`config.mk`:
```
export PLATFORM = asap7
export DESIGN_NAME = tank_turn_sequencer
export DESIGN_NICKNAME = d
export VERILOG_FILES = /design/src/rtl/tank_turn_sequencer.sv
export SDC_FILE = /design/constraint.sdc
export NUM_CORES = 1
export LEC_CHECK = 0
export BUFFER_PORTS_ARGS = -buffer_cell BUFx3_ASAP7_75t_R
export CORE_MARGIN = 0.5
export CORE_UTILIZATION = 55
export CORNER = TC
export CTS_CLUSTER_SIZE = 10
export DETAILED_ROUTE_END_ITERATION = 8
export GPL_TIMING_DRIVEN = 1
export PLACE_DENSITY = 0.79
export SYNTH_ARGS = -nofsm -noshare
export SYNTH_HDL_FRONTEND = slang
export SYNTH_SLANG_ARGS = --single-unit
```
`constraint.sdc`:
```
# times in ps, capacitances in fF
create_clock -name clk -period 740 [get_ports clk]
set_clock_uncertainty 5 [all_clocks]
set_input_delay 148 -clock clk [delete_from_list [all_inputs] [get_ports clk]]
set_output_delay 148 -clock clk [all_outputs]
set_load 1 [all_outputs]
```
`src/rtl/tank_turn_sequencer.sv`:
```
// Turn scheduler for the two-player tank game: arbitrates moves, launch, shell flight,
// damage and the turn hand-over between the two tanks in one explicit FSM.
module tank_turn_sequencer #(
    parameter int unsigned TURN_TIMEOUT   = 4096,
    parameter int unsigned MOVE_COOLDOWN  = 64,
    parameter int unsigned MOVES_PER_TURN = 3,
    parameter int unsigned FLIGHT_TIMEOUT = 8
) (
    input  logic       clk,
    input  logic       rst,
    input  logic       key_4,
    input  logic       key_6,
    input  logic       key_5,
    input  logic [1:0] power_in,
    input  logic       shell_busy,
    input  logic       hit,
    input  logic [1:0] tank1_life,
    input  logic [1:0] tank2_life,
    output logic       turn,
    output logic       move_right,
    output logic       move_left,
    output logic       fire_start,
    output logic [1:0] power_q,
    output logic       dmg_tank1,
    output logic       dmg_tank2,
    output logic [1:0] moves_left,
    output logic [2:0] state,
    output logic       game_over,
    output logic [1:0] winner
);

    localparam int unsigned TW = (TURN_TIMEOUT   > 1) ? $clog2(TURN_TIMEOUT)   : 1;
    localparam int unsigned CW = (MOVE_COOLDOWN  > 1) ? $clog2(MOVE_COOLDOWN)  : 1;
    localparam int unsigned FW = (FLIGHT_TIMEOUT > 1) ? $clog2(FLIGHT_TIMEOUT) : 1;

    localparam logic [TW-1:0] TURN_LAST   = TW'(TURN_TIMEOUT - 1);
    localparam logic [CW-1:0] COOL_LOAD   = CW'(MOVE_COOLDOWN - 1);
    localparam logic [FW-1:0] FLIGHT_LAST = FW'(FLIGHT_TIMEOUT - 1);
    localparam logic [1:0]    MOVES_INIT  = 2'(MOVES_PER_TURN);

    typedef enum logic [2:0] {
        S_MOVE    = 3'd0,
        S_LAUNCH  = 3'd1,
        S_FLIGHT  = 3'd2,
        S_RESOLVE = 3'd3,
        S_SWAP    = 3'd4,
        S_OVER    = 3'd5
    } state_t;

    state_t        state_q, state_d;
    logic          turn_q, turn_d;
    logic [1:0]    moves_q, moves_d;
    logic [CW-1:0] cool_q, cool_d;
    logic [TW-1:0] timer_q, timer_d;
    logic [FW-1:0] flight_q, flight_d;
    logic          saw_busy_q, saw_busy_d;
    logic [1:0]    power_r, power_d;
    logic          mr_q, mr_d, ml_q, ml_d, fs_q, fs_d;
    logic          d1_q, d1_d, d2_q, d2_d;
    logic          over_q, over_d;
    logic [1:0]    win_q, win_d;
    logic          prev4_q, prev6_q, prev5_q;
    logic          e4, e6, e5;

    assign e4 = key_4 & ~prev4_q;
    assign e6 = key_6 & ~prev6_q;
    assign e5 = key_5 & ~prev5_q;

    always_comb begin
        state_d    = state_q;
        turn_d     = turn_q;
        moves_d    = moves_q;
        cool_d     = (cool_q != '0) ? cool_q - CW'(1) : '0;
        timer_d    = timer_q;
        flight_d   = flight_q;
        saw_busy_d = saw_busy_q;
        power_d    = power_r;
        mr_d       = 1'b0;
        ml_d       = 1'b0;
        fs_d       = 1'b0;
        d1_d       = 1'b0;
        d2_d       = 1'b0;
        over_d     = over_q;
        win_d      = win_q;

        case (state_q)
            S_MOVE: begin
                if (timer_q != TURN_LAST)
                    timer_d = timer_q + TW'(1);
                // Strobe and power are registered on LAUNCH entry so they line up with the state
                if (e5 || timer_q == TURN_LAST) begin
                    state_d = S_LAUNCH;
                    fs_d    = 1'b1;
                    power_d = power_in;
                end else if ((e4 || e6) && moves_q != '0 && cool_q == '0) begin
                    mr_d    = e4;
                    ml_d    = ~e4;
                    moves_d = moves_q - 2'd1;
                    cool_d  = COOL_LOAD;
                end
            end
            S_LAUNCH: begin
                flight_d   = '0;
                saw_busy_d = 1'b0;
                state_d    = S_FLIGHT;
            end
            S_FLIGHT: begin
                if (shell_busy)
                    saw_busy_d = 1'b1;
                // Damage strobe issued on RESOLVE entry so it is visible during RESOLVE
                if (saw_busy_q && !shell_busy) begin
                    state_d = S_RESOLVE;
                    d1_d    = hit & turn_q;
                    d2_d    = hit & ~turn_q;
                end else if (!saw_busy_q && flight_q == FLIGHT_LAST) begin
                    state_d = S_RESOLVE;
                end else if (flight_q != FLIGHT_LAST) begin
                    flight_d = flight_q + FW'(1);
                end
            end
            S_RESOLVE: begin
                state_d = S_SWAP;
            end
            S_SWAP: begin
                if (tank1_life == 2'd0) begin
                    win_d   = 2'd2;
                    over_d  = 1'b1;
                    state_d = S_OVER;
                end else if (tank2_life == 2'd0) begin
                    win_d   = 2'd1;
                    over_d  = 1'b1;
                    state_d = S_OVER;
                end else begin
                    turn_d  = ~turn_q;
                    moves_d = MOVES_INIT;
                    timer_d = '0;
                    cool_d  = '0;
                    state_d = S_MOVE;
                end
            end
            S_OVER: begin
                over_d = 1'b1;
            end
            default: begin
                state_d    = S_MOVE;
                turn_d     = 1'b0;
                moves_d    = MOVES_INIT;
                cool_d     = '0;
                timer_d    = '0;
                flight_d   = '0;
                saw_busy_d = 1'b0;
                power_d    = '0;
                over_d     = 1'b0;
                win_d      = '0;
            end
        endcase
    end

    always_ff @(posedge clk) begin
        if (rst) begin
            state_q    <= S_MOVE;
            turn_q     <= 1'b0;
            moves_q    <= MOVES_INIT;
            cool_q     <= '0;
            timer_q    <= '0;
            flight_q   <= '0;
            saw_busy_q <= 1'b0;
            power_r    <= '0;
            mr_q       <= 1'b0;
            ml_q       <= 1'b0;
            fs_q       <= 1'b0;
            d1_q       <= 1'b0;
            d2_q       <= 1'b0;
            over_q     <= 1'b0;
            win_q      <= '0;
            prev4_q    <= 1'b1;
            prev6_q    <= 1'b1;
            prev5_q    <= 1'b1;
        end else begin
            state_q    <= state_d;
            turn_q     <= turn_d;
            moves_q    <= moves_d;
            cool_q     <= cool_d;
            timer_q    <= timer_d;
            flight_q   <= flight_d;
            saw_busy_q <= saw_busy_d;
            power_r    <= power_d;
            mr_q       <= mr_d;
            ml_q       <= ml_d;
            fs_q       <= fs_d;
            d1_q       <= d1_d;
            d2_q       <= d2_d;
            over_q     <= over_d;
            win_q      <= win_d;
            prev4_q    <= key_4;
            prev6_q    <= key_6;
            prev5_q    <= key_5;
        end
    end

    assign turn       = turn_q;
    assign move_right = mr_q;
    assign move_left  = ml_q;
    assign fire_start = fs_q;
    assign power_q    = power_r;
    assign dmg_tank1  = d1_q;
    assign dmg_tank2  = d2_q;
    assign moves_left = moves_q;
    assign state      = state_q;
    assign game_over  = over_q;
    assign winner     = win_q;

endmodule

```
Word-level counts from Yosys, hierarchy flattened:

Cells that the tools add are included.

* logic and storage cells: 133
* output and inout port bits: 16
* register bits after elaboration: 41

* bitwise gates (word level): 20
* add/subtract/negate cells: 4
* muxes and demuxes: 39
* reductions and logical operators: 31
* equality and inequality tests: 21

Operators by type and width (number)
* 12-bit two-way mux: 3
* 12-bit case mux with 3 select lines: 1
* 6-bit two-way mux: 5
* 3-bit two-way mux: 8
* 2-bit != test, second input constant: 10
* 3-bit case mux with 6 select lines: 1
* 6-bit case mux with 3 select lines: 1
* 4-bit OR reduction: 4
* 1-bit inverter: 15
* 2-bit two-way mux: 7
* 12-bit by 1-bit adder with 12-bit output, second input constant: 1
* 12-bit == test, second input constant: 1
* 12-bit != test, second input constant: 1
* 5-bit OR reduction: 2
* 3-bit == test, second input constant: 3
* 3-bit != test, second input constant: 3
* 2-bit case mux with 2 select lines: 2
* 2-bit AND reduction: 4
* 4-bit AND reduction: 2
* 3-bit by 2-bit == test with 1-bit output, second input constant: 2
* 6-bit zero test: 1
* 1-bit two-way mux: 6
* 2-bit case mux with 3 select lines: 1
* 3-bit case mux with 2 select lines: 1
* other kinds (18): 30

Longest topological paths before layout:

Gate-level depths: netlist of run 1.

* word-level depth: 8
* depth in mapped cells: 7

Least setup slack after synthesis of run 1:

Ideal clock, no wire load.

* path type: input -> register
* start: in rst
* end: reg timer_q[8]
* setup slack: 407.1 ps
* required time: 718.0 ps
* arrival: 310.9 ps
* stages: 6
* cell sequence: BUFx2 -> INVx1 -> AND2x2 -> AND2x2 -> AND4x1 -> AO21x2

RTL lines
* from (decl): line 10 `input logic rst,`
* to (signal assigned): line 184 `timer_q <= timer_d;`
* to (decl): line 54 `logic [TW-1:0] timer_q, timer_d;`

Worst setup path after layout of run 1:

* start: reg state_q[2] (netlist: state[2])
* end: out state[2]

RTL lines
* from (decl): line 50 `state_t state_q, state_d;`
* from (signal assigned): line 180 `state_q <= state_d;`
* to (decl): line 27 `output logic [2:0] state,`

No word-level cell between the ends.

==> impl_metrics.json, run 1 <==
{
  "status": "complete, no violations",
  "fmaxAchievable_mhz": 2430,
  "cap_violations": 0,
  "dr.first_iter.drc_count": 30,
  "synth.area.top_cells": "DFFHQNx1 38%, OA21x2 6.9%, AND3x1 5.3%",
  "clock_sinks": 41,
  "grt_pass1_wl_um": 824,
  "worstSetupPathType": "flip-flop to primary output",
  "synthFlopType": "DFFHQNx1",
  "die_h_um": 8.52,
  "area_growth_pct": 11.1,
  "cp_top_family": "buffers and inverters",
  "min_period_ps": 411,
  "cts_setup_buffers": 0,
  "overflow": 0,
  "min_period_over_period_pct": 55.5,
  "p_per_area_nw_per_um2": 5240,
  "hold_buffers": 0,
  "final_cell_count_no_fill": 319,
  "setup_tns_ps": 0,
  "path_buf_inv": 2,
  "setup_viol": 0,
  "worst_ep_arrival_time_ps": 258,
  "slowest_stage": "DFFHQNx1",
  "yosysTopAreaCellShare_pct": 38.4,
  "cts_buffers": 5,
  "ir_worst_vdd_uv": 1120,
  "clk_pin_slew_ps": 38,
  "htree_num_levels": 2,
  "fillers": 327,
  "netlist.top_cell.by_area": "DFFHQNx1",
  "place_inst": 312,
  "avgViaCountPerCell": 6.64,
  "synthCells": 241,
  "finalHoldViolations": 0,
  "place.port_buffers": 28,
  "m2_length_um": 209,
  "hpwlAfterDp_um": 358,
  "rsz0062_at_grt": "no",
  "hold_class": "flip-flop to flip-flop",
  "antenna_cells": 0,
  "die_w_um": 8.52,
  "relSlewSlack_pct": 59.9,
  "leakagePower_nw": 31.7,
  "start_util_pct": 57.2,
  "grt_pass1_vias": 1914,
  "syn_avg_cell_area_um2": 0.129,
  "grt_usage_pct": 9.45,
  "ant_nets": 0,
  "grt_max_degree": 17,
  "wire_per_inst_um": 1.56,
  "coreArea_um2": 54.3,
  "rows": 27,
  "wl_m3_um": 236,
  "gp_congestion": 0.527,
  "ioPinCount": 29,
  "cts_tree": "built",
  "ys_ff_latch": 41,
  "final_max_slew_viol_count": 0,
  "dr.pass1.iters": 4,
  "layout_common_cells": "41 x DFFHQNx1, 30 x INVx1, 28 x BUFx3, 21 x OA21x2, 19 x AND3x1",
  "synth_warnings": 1,
  "cpPeakStageDelay_ps": 97,
  "critical_path_required_ps": 587,
  "cts_resized": 0,
  "crit_fanout": 13,
  "clk_latency_ps": 55,
  "start_kind": "flip-flop",
  "yosysSeqAreaShare_pct": 38.4,
  "final_layout_size_suffix_gt1_share_pct": 37.0,
  "path_cells": "INVx1 > BUFx3",
  "vias": 2119,
  "synth_nets": 254,
  "fin_ws_ps": 329,
  "cts_root_buf": "BUFx2",
  "drcViolationCount": 0,
  "endpoint_kind": "primary output",
  "nets": 278,
  "cts_max_path_buffers": 2,
  "pre_cts_ws_ps": 367,
  "synthDistinctLibCells": 39,
  "synthArstFlopShare_pct": 0,
  "dieArea_um2": 72.6,
  "wl_m4_um": 39,
  "routed_wl_um": 497,
  "synth_area_um2": 31.1,
  "layout_commonest_cell": "DFFHQNx1",
  "tightest_slew_ps": 128
}
worst reg2reg max path, delay by kind of cell (launching register included):
family                 cells  stage delay (ps)
buffers and inverters      1               67
AND/OR/NAND/NOR            1               51
AO/OA/AOI/OAI              3              107
flip-flops                 1               97
power breakdown:
part	internal, W	switching (W)
combinational	0.0000345	0.0000275
sequential	0.0000774	0.0000101
clock	0.0000107	0.0000206
worst paths after layout:
check | from | endpoint | slack (ps) | cells after the start
worst max-delay path | state[2]$_SDFFE_PP0P_ | state[2] | 329 | 2
worst min-delay path | game_over$_SDFFE_PP0P_ | game_over$_SDFFE_PP0P_ | 48 | 1
worst max register to register | state[2]$_SDFFE_PP0P_ | state[0]$_SDFFE_PP0P_ | 400 | 5
worst min register to register | game_over$_SDFFE_PP0P_ | game_over$_SDFFE_PP0P_ | 48 | 1
kinds of logic after synthesis:
logic type | share of synthesized area (%)
buf+inv | 8.06
xor+xnor | 2.06
simple gates | 27.5
compound gates | 24.0
flops | 38.4
sequential cells by signal, indices dropped and copies added, names as in the netlist, 2 cells and up:
register / flops
power_q: 2
state: 3
winner: 2
moves_left: 2
cool_q: 6
flight_q: 3
timer_q: 12
area by class of cell:
class	count	area, um^2	share of cell area (%)
sequential	41	12.0	34.6
tap	54	1.57	4.56
timing repair buffer	28	2.45	7.09
multi-input combinational	158	16.6	48.2
clock buffer	7	0.554	1.60
inverter	31	1.37	3.97
cells in the mapped netlist, types with 2 or more instances:
cell      instances
OA211x2           6
OR4x2             2
OR3x1            10
AND5x1            2
OR5x1             2
XNOR2x2           3
INVx1            30
AO21x1           11
OR4x1             4
BUFx2             6
AOI21x1           4
AOI211x1          2
AO22x1            2
BUFx6f            3
OAI22x1           2
AO221x1           2
OA21x2           21
NOR2x1           11
OAI21x1           8
DFFHQNx1         41
AND2x2           15
AND4x1            5
OR2x2             8
AND3x1           19
NAND2x1           8
per-layer routing:
layer	vias to the layer above	share of wire, %	track usage [%]
M7	-	0	0
M6	0	0	0
M5	0	2.2	3.18
M4	15	7.8	3.65
M3	93	47	17.0
M2	1131	42	22.6
M1	880	-	-
per-stage QoR:
stage	hold WS (ps)	area [um^2]	power, W	util [%]
after global routing	50.5	34.5	0.000186	63.6
after floorplan	46.6	31.1	0.000147	-
after detailed placement	49.7	34.0	0.000152	62.6
final	48.5	34.5	0.000181	63.6
after CTS	48.6	34.5	0.000181	63.6
after global placement	48.4	34.0	0.000152	62.6
No activity file was read; power rests on OpenSTA's default activity.
==> inputs of run 2 (changes only) <==
==> constraint.sdc (replaced) <==
# times in ps, capacitances in fF
create_clock -name clk -period 408 [get_ports clk]
set_clock_uncertainty 5 [all_clocks]
set_input_delay 81.6 -clock clk [delete_from_list [all_inputs] [get_ports clk]]
set_output_delay 81.6 -clock clk [all_outputs]
set_load 1 [all_outputs]
==> run 2 against run 1 <==
  * Critical path depth is 3 higher
  * Combinational power grew 90%
  * Global-route usage down 0.34 points
  * Final cell count is 1.3% higher
  * Flip-flop and latch count stayed put
  * Via count decreased by 1.2%
  * Clock power rose to 2.6 times the previous value
  * Register-to-register slack worse by 300 ps
  * Worst setup slack got worse by 230 ps
  * Critical path type is now flip-flop to flip-flop
==> impl_metrics.json, run 2 (synthesized netlist as in run 1, its figures left out) <==
{
  "antenna_cells": 0,
  "clk_pin_slew_ps": 42,
  "endpoint_kind": "flip-flop",
  "cts_setup_buffers": 0,
  "status": "complete, no violations",
  "rr_worst_depth": 5,
  "cap_violations": 0,
  "fmaxAchievable_mhz": 3220,
  "setup_viol": 0,
  "slowest_stage": "DFFHQNx1",
  "cts_max_path_buffers": 2,
  "cts_buffers": 5,
  "layout_common_cells": "41 x DFFHQNx1, 31 x BUFx3, 30 x INVx1, 21 x OA21x2, 19 x AND3x1",
  "ioPinCount": 29,
  "p_sw_w": 0.000112,
  "clk_latency_ps": 56,
  "crit_fanout": 8,
  "place_inst": 315,
  "grt_pass1_vias": 1915,
  "wl_m3_um": 217,
  "place.port_buffers": 28,
  "routed_wl_um": 488,
  "start_util_pct": 57.2,
  "p_per_area_nw_per_um2": 10100,
  "wl_m4_um": 38,
  "largest_reg_flops": 12,
  "ir_worst_vdd_uv": 2300,
  "layout_commonest_cell": "DFFHQNx1",
  "cp-startpoint": "timer_q[0]$_SDFFE_PP0P_",
  "drcViolationCount": 0,
  "worst_ep_arrival_time_ps": 345,
  "start_kind": "flip-flop",
  "clockPowerShare_pct": 23.3,
  "min_period_over_period_pct": 76.0,
  "wire_per_inst_um": 1.51,
  "ant_nets": 0,
  "area_growth_pct": 13.3,
  "min_period_ps": 310,
  "cpPeakStageDelay_ps": 76,
  "nets": 281,
  "combPwrFrac_pct": 33.3,
  "hold_end": "move_right$_SDFF_PP0_",
  "hpwlAfterDp_um": 367,
  "hold_buffers": 0,
  "rsz0062_at_grt": "no",
  "seqPwrFrac_pct": 43.5,
  "vias": 2094,
  "m2_length_um": 222,
  "grt_usage_pct": 9.11,
  "avgViaCountPerCell": 6.48,
  "worstSetupPathType": "flip-flop to flip-flop",
  "dr.pass1.iters": 4,
  "clock_sinks": 41,
  "die_w_um": 8.52,
  "cts_tree": "built",
  "switching_share_pct": 31.5,
  "relSlewSlack_pct": 70.7,
  "htree_num_levels": 2,
  "rr_startpoint": "timer_q[0]$_SDFFE_PP0P_",
  "cts_resized": 0,
  "worst_r2r_endpoint": "timer_q[11]$_SDFFE_PP0P_",
  "tightest_slew_ps": 93.8,
  "hold_class": "input port to flip-flop",
  "p_int_w": 0.000244,
  "critical_path_required_ps": 443,
  "overflow": 0,
  "hold_start": "key_4",
  "grt_max_degree": 16,
  "top_register": "timer_q",
  "grt_pass1_wl_um": 804,
  "holdPathStages": 2,
  "path_cells": "OR4x1 > OR4x1 > OR3x1 > OR5x1 > OAI21x1",
  "final_cell_count_no_fill": 323,
  "cts_root_buf": "BUFx2",
  "coreArea_um2": 54.3,
  "die_h_um": 8.52,
  "rows": 27,
  "leakagePower_nw": 33.0,
  "finalHoldViolations": 0,
  "fin_util_pct": 64.8,
  "gp_congestion": 0.504,
  "final_max_slew_viol_count": 0,
  "dr.first_iter.drc_count": 26,
  "cp_common_cell": "OR4x1",
  "dieArea_um2": 72.6,
  "setup_tns_ps": 0,
  "final_layout_size_suffix_gt1_share_pct": 37.9,
  "reg2reg_slack_ps": 98,
  "largestRegisters": "timer_q (12), cool_q (6)"
}
==> run 2: cell types whose count changed in the layout (fill, tap and decap cells not counted), sizes merged <==
cell  change
BUF       +2
INV       +2
==> run 2: cell type report <==
type                            instances  area [um^2]
Inverter                               31         1.37
Sequential cell                        41         12.0
Clock inverter                          2        0.175
Timing Repair Buffer                   31         2.71
Fill cell                             303         19.1
Clock buffer                            6        0.802
Multi-Input combinational cell        158         16.6
Tap cell                               54         1.57
==> run 2: per-layer routing <==
layer	global-route usage, %	vias to the layer above	share of wire [%]
M7	0	-	0
M1	-	887	-
M2	22.5	1091	45
M4	2.87	13	7.8
M3	16.3	103	44
M6	0	0	0
M5	2.87	0	1.8
==> run 2: worst max path at each step <==
stage,to,slack (ps)
floorplan,timer_q[11]$_SDFFE_PP0P_,117
global placement,state[0]$_SDFFE_PP0P_,103
detailed placement,state[0]$_SDFFE_PP0P_,103
CTS,timer_q[11]$_SDFFE_PP0P_,99
global route,timer_q[11]$_SDFFE_PP0P_,92
finish,timer_q[11]$_SDFFE_PP0P_,98
==> run 2: through the flow <==
step | cell area, um^2 | setup WS, ps | hold slack (ps) | power, W
finish | 35.2 | 97.7 | 31.5 | 0.000355
global route | 35.2 | 91.7 | 26.6 | 0.000366
CTS | 35.2 | 98.8 | 29.6 | 0.000356
detailed placement | 34.2 | 103 | 49.2 | 0.000278
global placement | 34.2 | 103 | 48.8 | 0.000277
floorplan | 31.1 | 117 | 46.6 | 0.000266
==> run 2: worst max-delay path, delay by kind of cell, from the launching register on <==
kind | cells | cell delay (ps)
AND/OR/NAND/NOR | 4 | 204
flip-flops | 1 | 76
AO/OA/AOI/OAI | 1 | 10
==> run 2: power groups by stage <==
stage / clock network [W] / registers (W) / logic (W)
floorplan: 0 / 0.000157 / 0.000109
CTS: 0.0000834 / 0.000154 / 0.000118
finish: 0.0000827 / 0.000154 / 0.000118
global route: 0.0000871 / 0.000155 / 0.000124
global placement: 0 / 0.000160 / 0.000117
detailed placement: 0 / 0.000160 / 0.000118
==> inputs of run 3 (changes only) <==
--- a/config.mk
+++ b/config.mk
@@ -5,6 +5,7 @@
 export SDC_FILE = /design/constraint.sdc
 export NUM_CORES = 1
 export LEC_CHECK = 0
+export ABC_AREA = 1
 export BUFFER_PORTS_ARGS = -buffer_cell BUFx3_ASAP7_75t_R
 export CORE_MARGIN = 0.5
 export CORE_UTILIZATION = 55
@@ -12,7 +13,7 @@
 export CTS_CLUSTER_SIZE = 10
 export DETAILED_ROUTE_END_ITERATION = 8
 export GPL_TIMING_DRIVEN = 1
-export PLACE_DENSITY = 0.79
+export PLACE_DENSITY = 0.78
 export SYNTH_ARGS = -nofsm -noshare
 export SYNTH_HDL_FRONTEND = slang
 export SYNTH_SLANG_ARGS = --single-unit
==> constraint.sdc (replaced) <==
# times in ps, capacitances in fF
create_clock -name clk -period 290 [get_ports clk]
set_clock_uncertainty 5 [all_clocks]
set_input_delay 58 -clock clk [delete_from_list [all_inputs] [get_ports clk]]
set_output_delay 58 -clock clk [all_outputs]
set_load 1 [all_outputs]
==> run 3 against run 2 <==
  * Via count rose by 1.7%
  * Flip-flop and latch count did not move
  * Clock power rose by 25%
  * Total power rose by 60%
  * Die area rose by 3.2%
  * Routed wire length fell by 3.3%
  * Critical endpoint is now timer_q[2]$_SDFFE_PP0P_
  * First-iteration DRC count rose by 46%
  * Worst setup slack got worse by 84 ps
  * Design area rose by 8.9%
  * Core utilization rose by 1.8 points
  * Synthesized cell count rose by 8.7%
==> impl_metrics.json, run 3 <==
{
  "slowest_stage": "DFFHQNx2",
  "layout_commonest_cell": "BUFx3",
  "fin_util_pct": 66.6,
  "rows": 28,
  "grt_pass1_vias": 2024,
  "ioPinCount": 29,
  "hold_ws_ps": 9.36,
  "ant_nets": 0,
  "min_period_ps": 276,
  "die_h_um": 8.65,
  "p_per_area_nw_per_um2": 14800,
  "cap_violations": 0,
  "syn_avg_cell_area_um2": 0.123,
  "worst_r2r_endpoint": "timer_q[2]$_SDFFE_PP0P_",
  "tightest_slew_ps": 64.7,
  "dr.first_iter.drc_count": 38,
  "ir_worst_vdd_uv": 3550,
  "clockPowerShare_pct": 18.1,
  "cts_max_path_buffers": 2,
  "rsz0062_at_grt": "no",
  "largestRegisters": "timer_q (12), cool_q (6)",
  "hold_buffers": 0,
  "hold_end": "dmg_tank1$_SDFF_PP0_",
  "leakagePower_nw": 35.9,
  "grt_max_degree": 13,
  "p_int_w": 0.000363,
  "synthCells": 262,
  "overflow": 0,
  "switching_share_pct": 36.0,
  "htree_num_levels": 2,
  "netlist.top_cell.by_area": "DFFHQNx1",
  "holdPathStages": 2,
  "yosysMostFrequentCell": "DFFHQNx1",
  "status": "complete, no violations",
  "place.port_buffers": 28,
  "clk_pin_slew_ps": 36,
  "hold_start": "hit",
  "final_layout_size_suffix_gt1_share_pct": 34.3,
  "ys_ff_latch": 41,
  "fillers": 321,
  "grt_pass1_wl_um": 833,
  "area_growth_pct": 19.0,
  "synth.area.top_cells": "DFFHQNx1 37%, NOR2x1 8.4%, AOI21x1 8.3%",
  "synth_area_um2": 32.2,
  "critical_path_required_ps": 327,
  "routed_wl_um": 472,
  "yosysTopAreaCellShare_pct": 37.1,
  "detailed_place.area_um2": 37.5,
  "total_power_w": 0.000568,
  "synth_nets": 275,
  "fin_area_um2": 38.4,
  "cpPeakStageDelay_ps": 79,
  "vias": 2129,
  "grt_usage_pct": 8.51,
  "dieArea_um2": 74.9,
  "path_cells": "NAND2x2 > BUFx3 > NAND2x1 > NAND2x2 > OAI21x1 > BUFx3 > AO21x2 > NOR2x2",
  "combPwrFrac_pct": 42.3,
  "start_util_pct": 56.0,
  "dr.pass1.iters": 3,
  "final_max_slew_viol_count": 0,
  "top_register": "timer_q",
  "clock_sinks": 41,
  "coreArea_um2": 57.6,
  "worstSetupPathType": "flip-flop to flip-flop",
  "nets": 324,
  "rr_startpoint": "state[1]$_SDFFE_PP0P_",
  "clk_latency_ps": 54,
  "relSlewSlack_pct": 79.8,
  "synthFlopType": "DFFHQNx1",
  "largest_reg_flops": 12,
  "p_sw_w": 0.000205,
  "worst_ep_arrival_time_ps": 313,
  "synthTopCellsByCount": "41 x DFFHQNx1, 39 x INVx1, 31 x NOR2x1",
  "hold_class": "input port to flip-flop",
  "cts_tree": "built",
  "hpwlAfterDp_um": 384,
  "endpoint_kind": "flip-flop",
  "die_w_um": 8.65,
  "yosysSeqAreaShare_pct": 37.1,
  "path_buf_inv": 2,
  "drcViolationCount": 0,
  "start_kind": "flip-flop",
  "fmaxAchievable_mhz": 3620,
  "antenna_cells": 0,
  "gp_congestion": 0.532,
  "synth_warnings": 1,
  "min_period_over_period_pct": 95.1,
  "synthDistinctLibCells": 28,
  "avgViaCountPerCell": 5.79,
  "seqPwrFrac_pct": 39.6,
  "cts_root_buf": "BUFx2",
  "cts_buffers": 5,
  "finalHoldViolations": 0,
  "crit_fanout": 8,
  "setup_viol": 0,
  "rr_worst_depth": 8,
  "cts_setup_buffers": 0,
  "setup_tns_ps": 0,
  "layout_common_cells": "46 x BUFx3, 40 x DFFHQNx1, 39 x INVx1, 31 x NOR2x1, 23 x AOI21x1",
  "wire_per_inst_um": 1.28,
  "synthArstFlopShare_pct": 0,
  "reg2reg_slack_ps": 14,
  "cp-startpoint": "state[1]$_SDFFE_PP0P_",
  "cp_top_family": "flip-flops"
}
run 3: cell count changes after synthesis, sizes merged, moves of 3 or more:
cell and delta:
OR4 -4, OR3 -6, NAND2 +19, AND4 -5, OA211 -6, AO21 -3
NOR2 +25, AND3 -4, OA21 -6, OR2 -4, AOI21 +19, INV +12
BUF -7, OAI21 +5
run 3: repair_timing:
action / CTS / global route
resized for setup: 0 / 1
hold endpoints to repair: 0 / 0
setup endpoints to repair: 0 / 1
run 3: kinds of logic after synthesis:
| group | after synthesis | synth area share, % |
|---|---|---|
| buf+inv | 47 | 7.19 |
| flops | 41 | 37.1 |
| xor+xnor | 4 | 1.99 |
| simple gates | 107 | 32.0 |
| compound gates | 63 | 21.7 |
run 3: how the worst max path moves through the flow:
stage | end | slack (ps) | cells past startpoint
after floorplan | timer_q[2]$_SDFFE_PP0P_ | 16 | 8
after CTS | timer_q[2]$_SDFFE_PP0P_ | 11 | 8
after global routing | timer_q[2]$_SDFFE_PP0P_ | 2 | 8
after global placement | timer_q[2]$_SDFFE_PP0P_ | 12 | 10
final | timer_q[2]$_SDFFE_PP0P_ | 14 | 8
after detailed placement | timer_q[2]$_SDFFE_PP0P_ | 5 | 10
run 3: worst register-to-register path, stage delays in order (launching register included):
cell      delay (ps)
DFFHQNx2          79
NAND2x2           25
BUFx3             25
NAND2x1           14
NAND2x2           16
OAI21x1           27
BUFx3             34
AO21x2            30
NOR2x2            10
run 3: area by class of cell:
class                   instances  area (um^2)  share of cell area, %
clock buffers                   8        0.846                   2.20
flip-flops and latches         41         12.0                   31.2
well taps                      56         1.63                   4.26
multi-input cells             174         17.9                   46.8
repair buffers                 46         4.02                   10.5
inverters                      43         1.94                   5.06
run 3: through the flow:
stage | setup slack [ps] | cells
floorplan | 15.8 | 262
global placement | 11.8 | 360
detailed placement | 4.92 | 360
CTS | 10.7 | 368
global route | 2.04 | 368
finish | 14.1 | 368
run 3: power by group through the flow:
stage,clock (W),sequential (W),combinational (W)
3_5_place_dp,0,0.000233,0.000241
4_1_cts,0.000104,0.000225,0.000242
6_report,0.000103,0.000225,0.000240
5_1_grt,0.000109,0.000226,0.000252
2_1_floorplan,0,0.000235,0.000184
3_3_place_gp,0,0.000232,0.000240
run 3: routing by layer:
metal / up-vias / global-route usage (%) / wire length, um
M7: - / 0 / 0
M6: 0 / 0 / 0
M5: 2 / 2.85 / 13
M4: 30 / 2.57 / 27
M3: 74 / 16.4 / 231
M2: 1091 / 19.7 / 200
M1: 932 / - / -
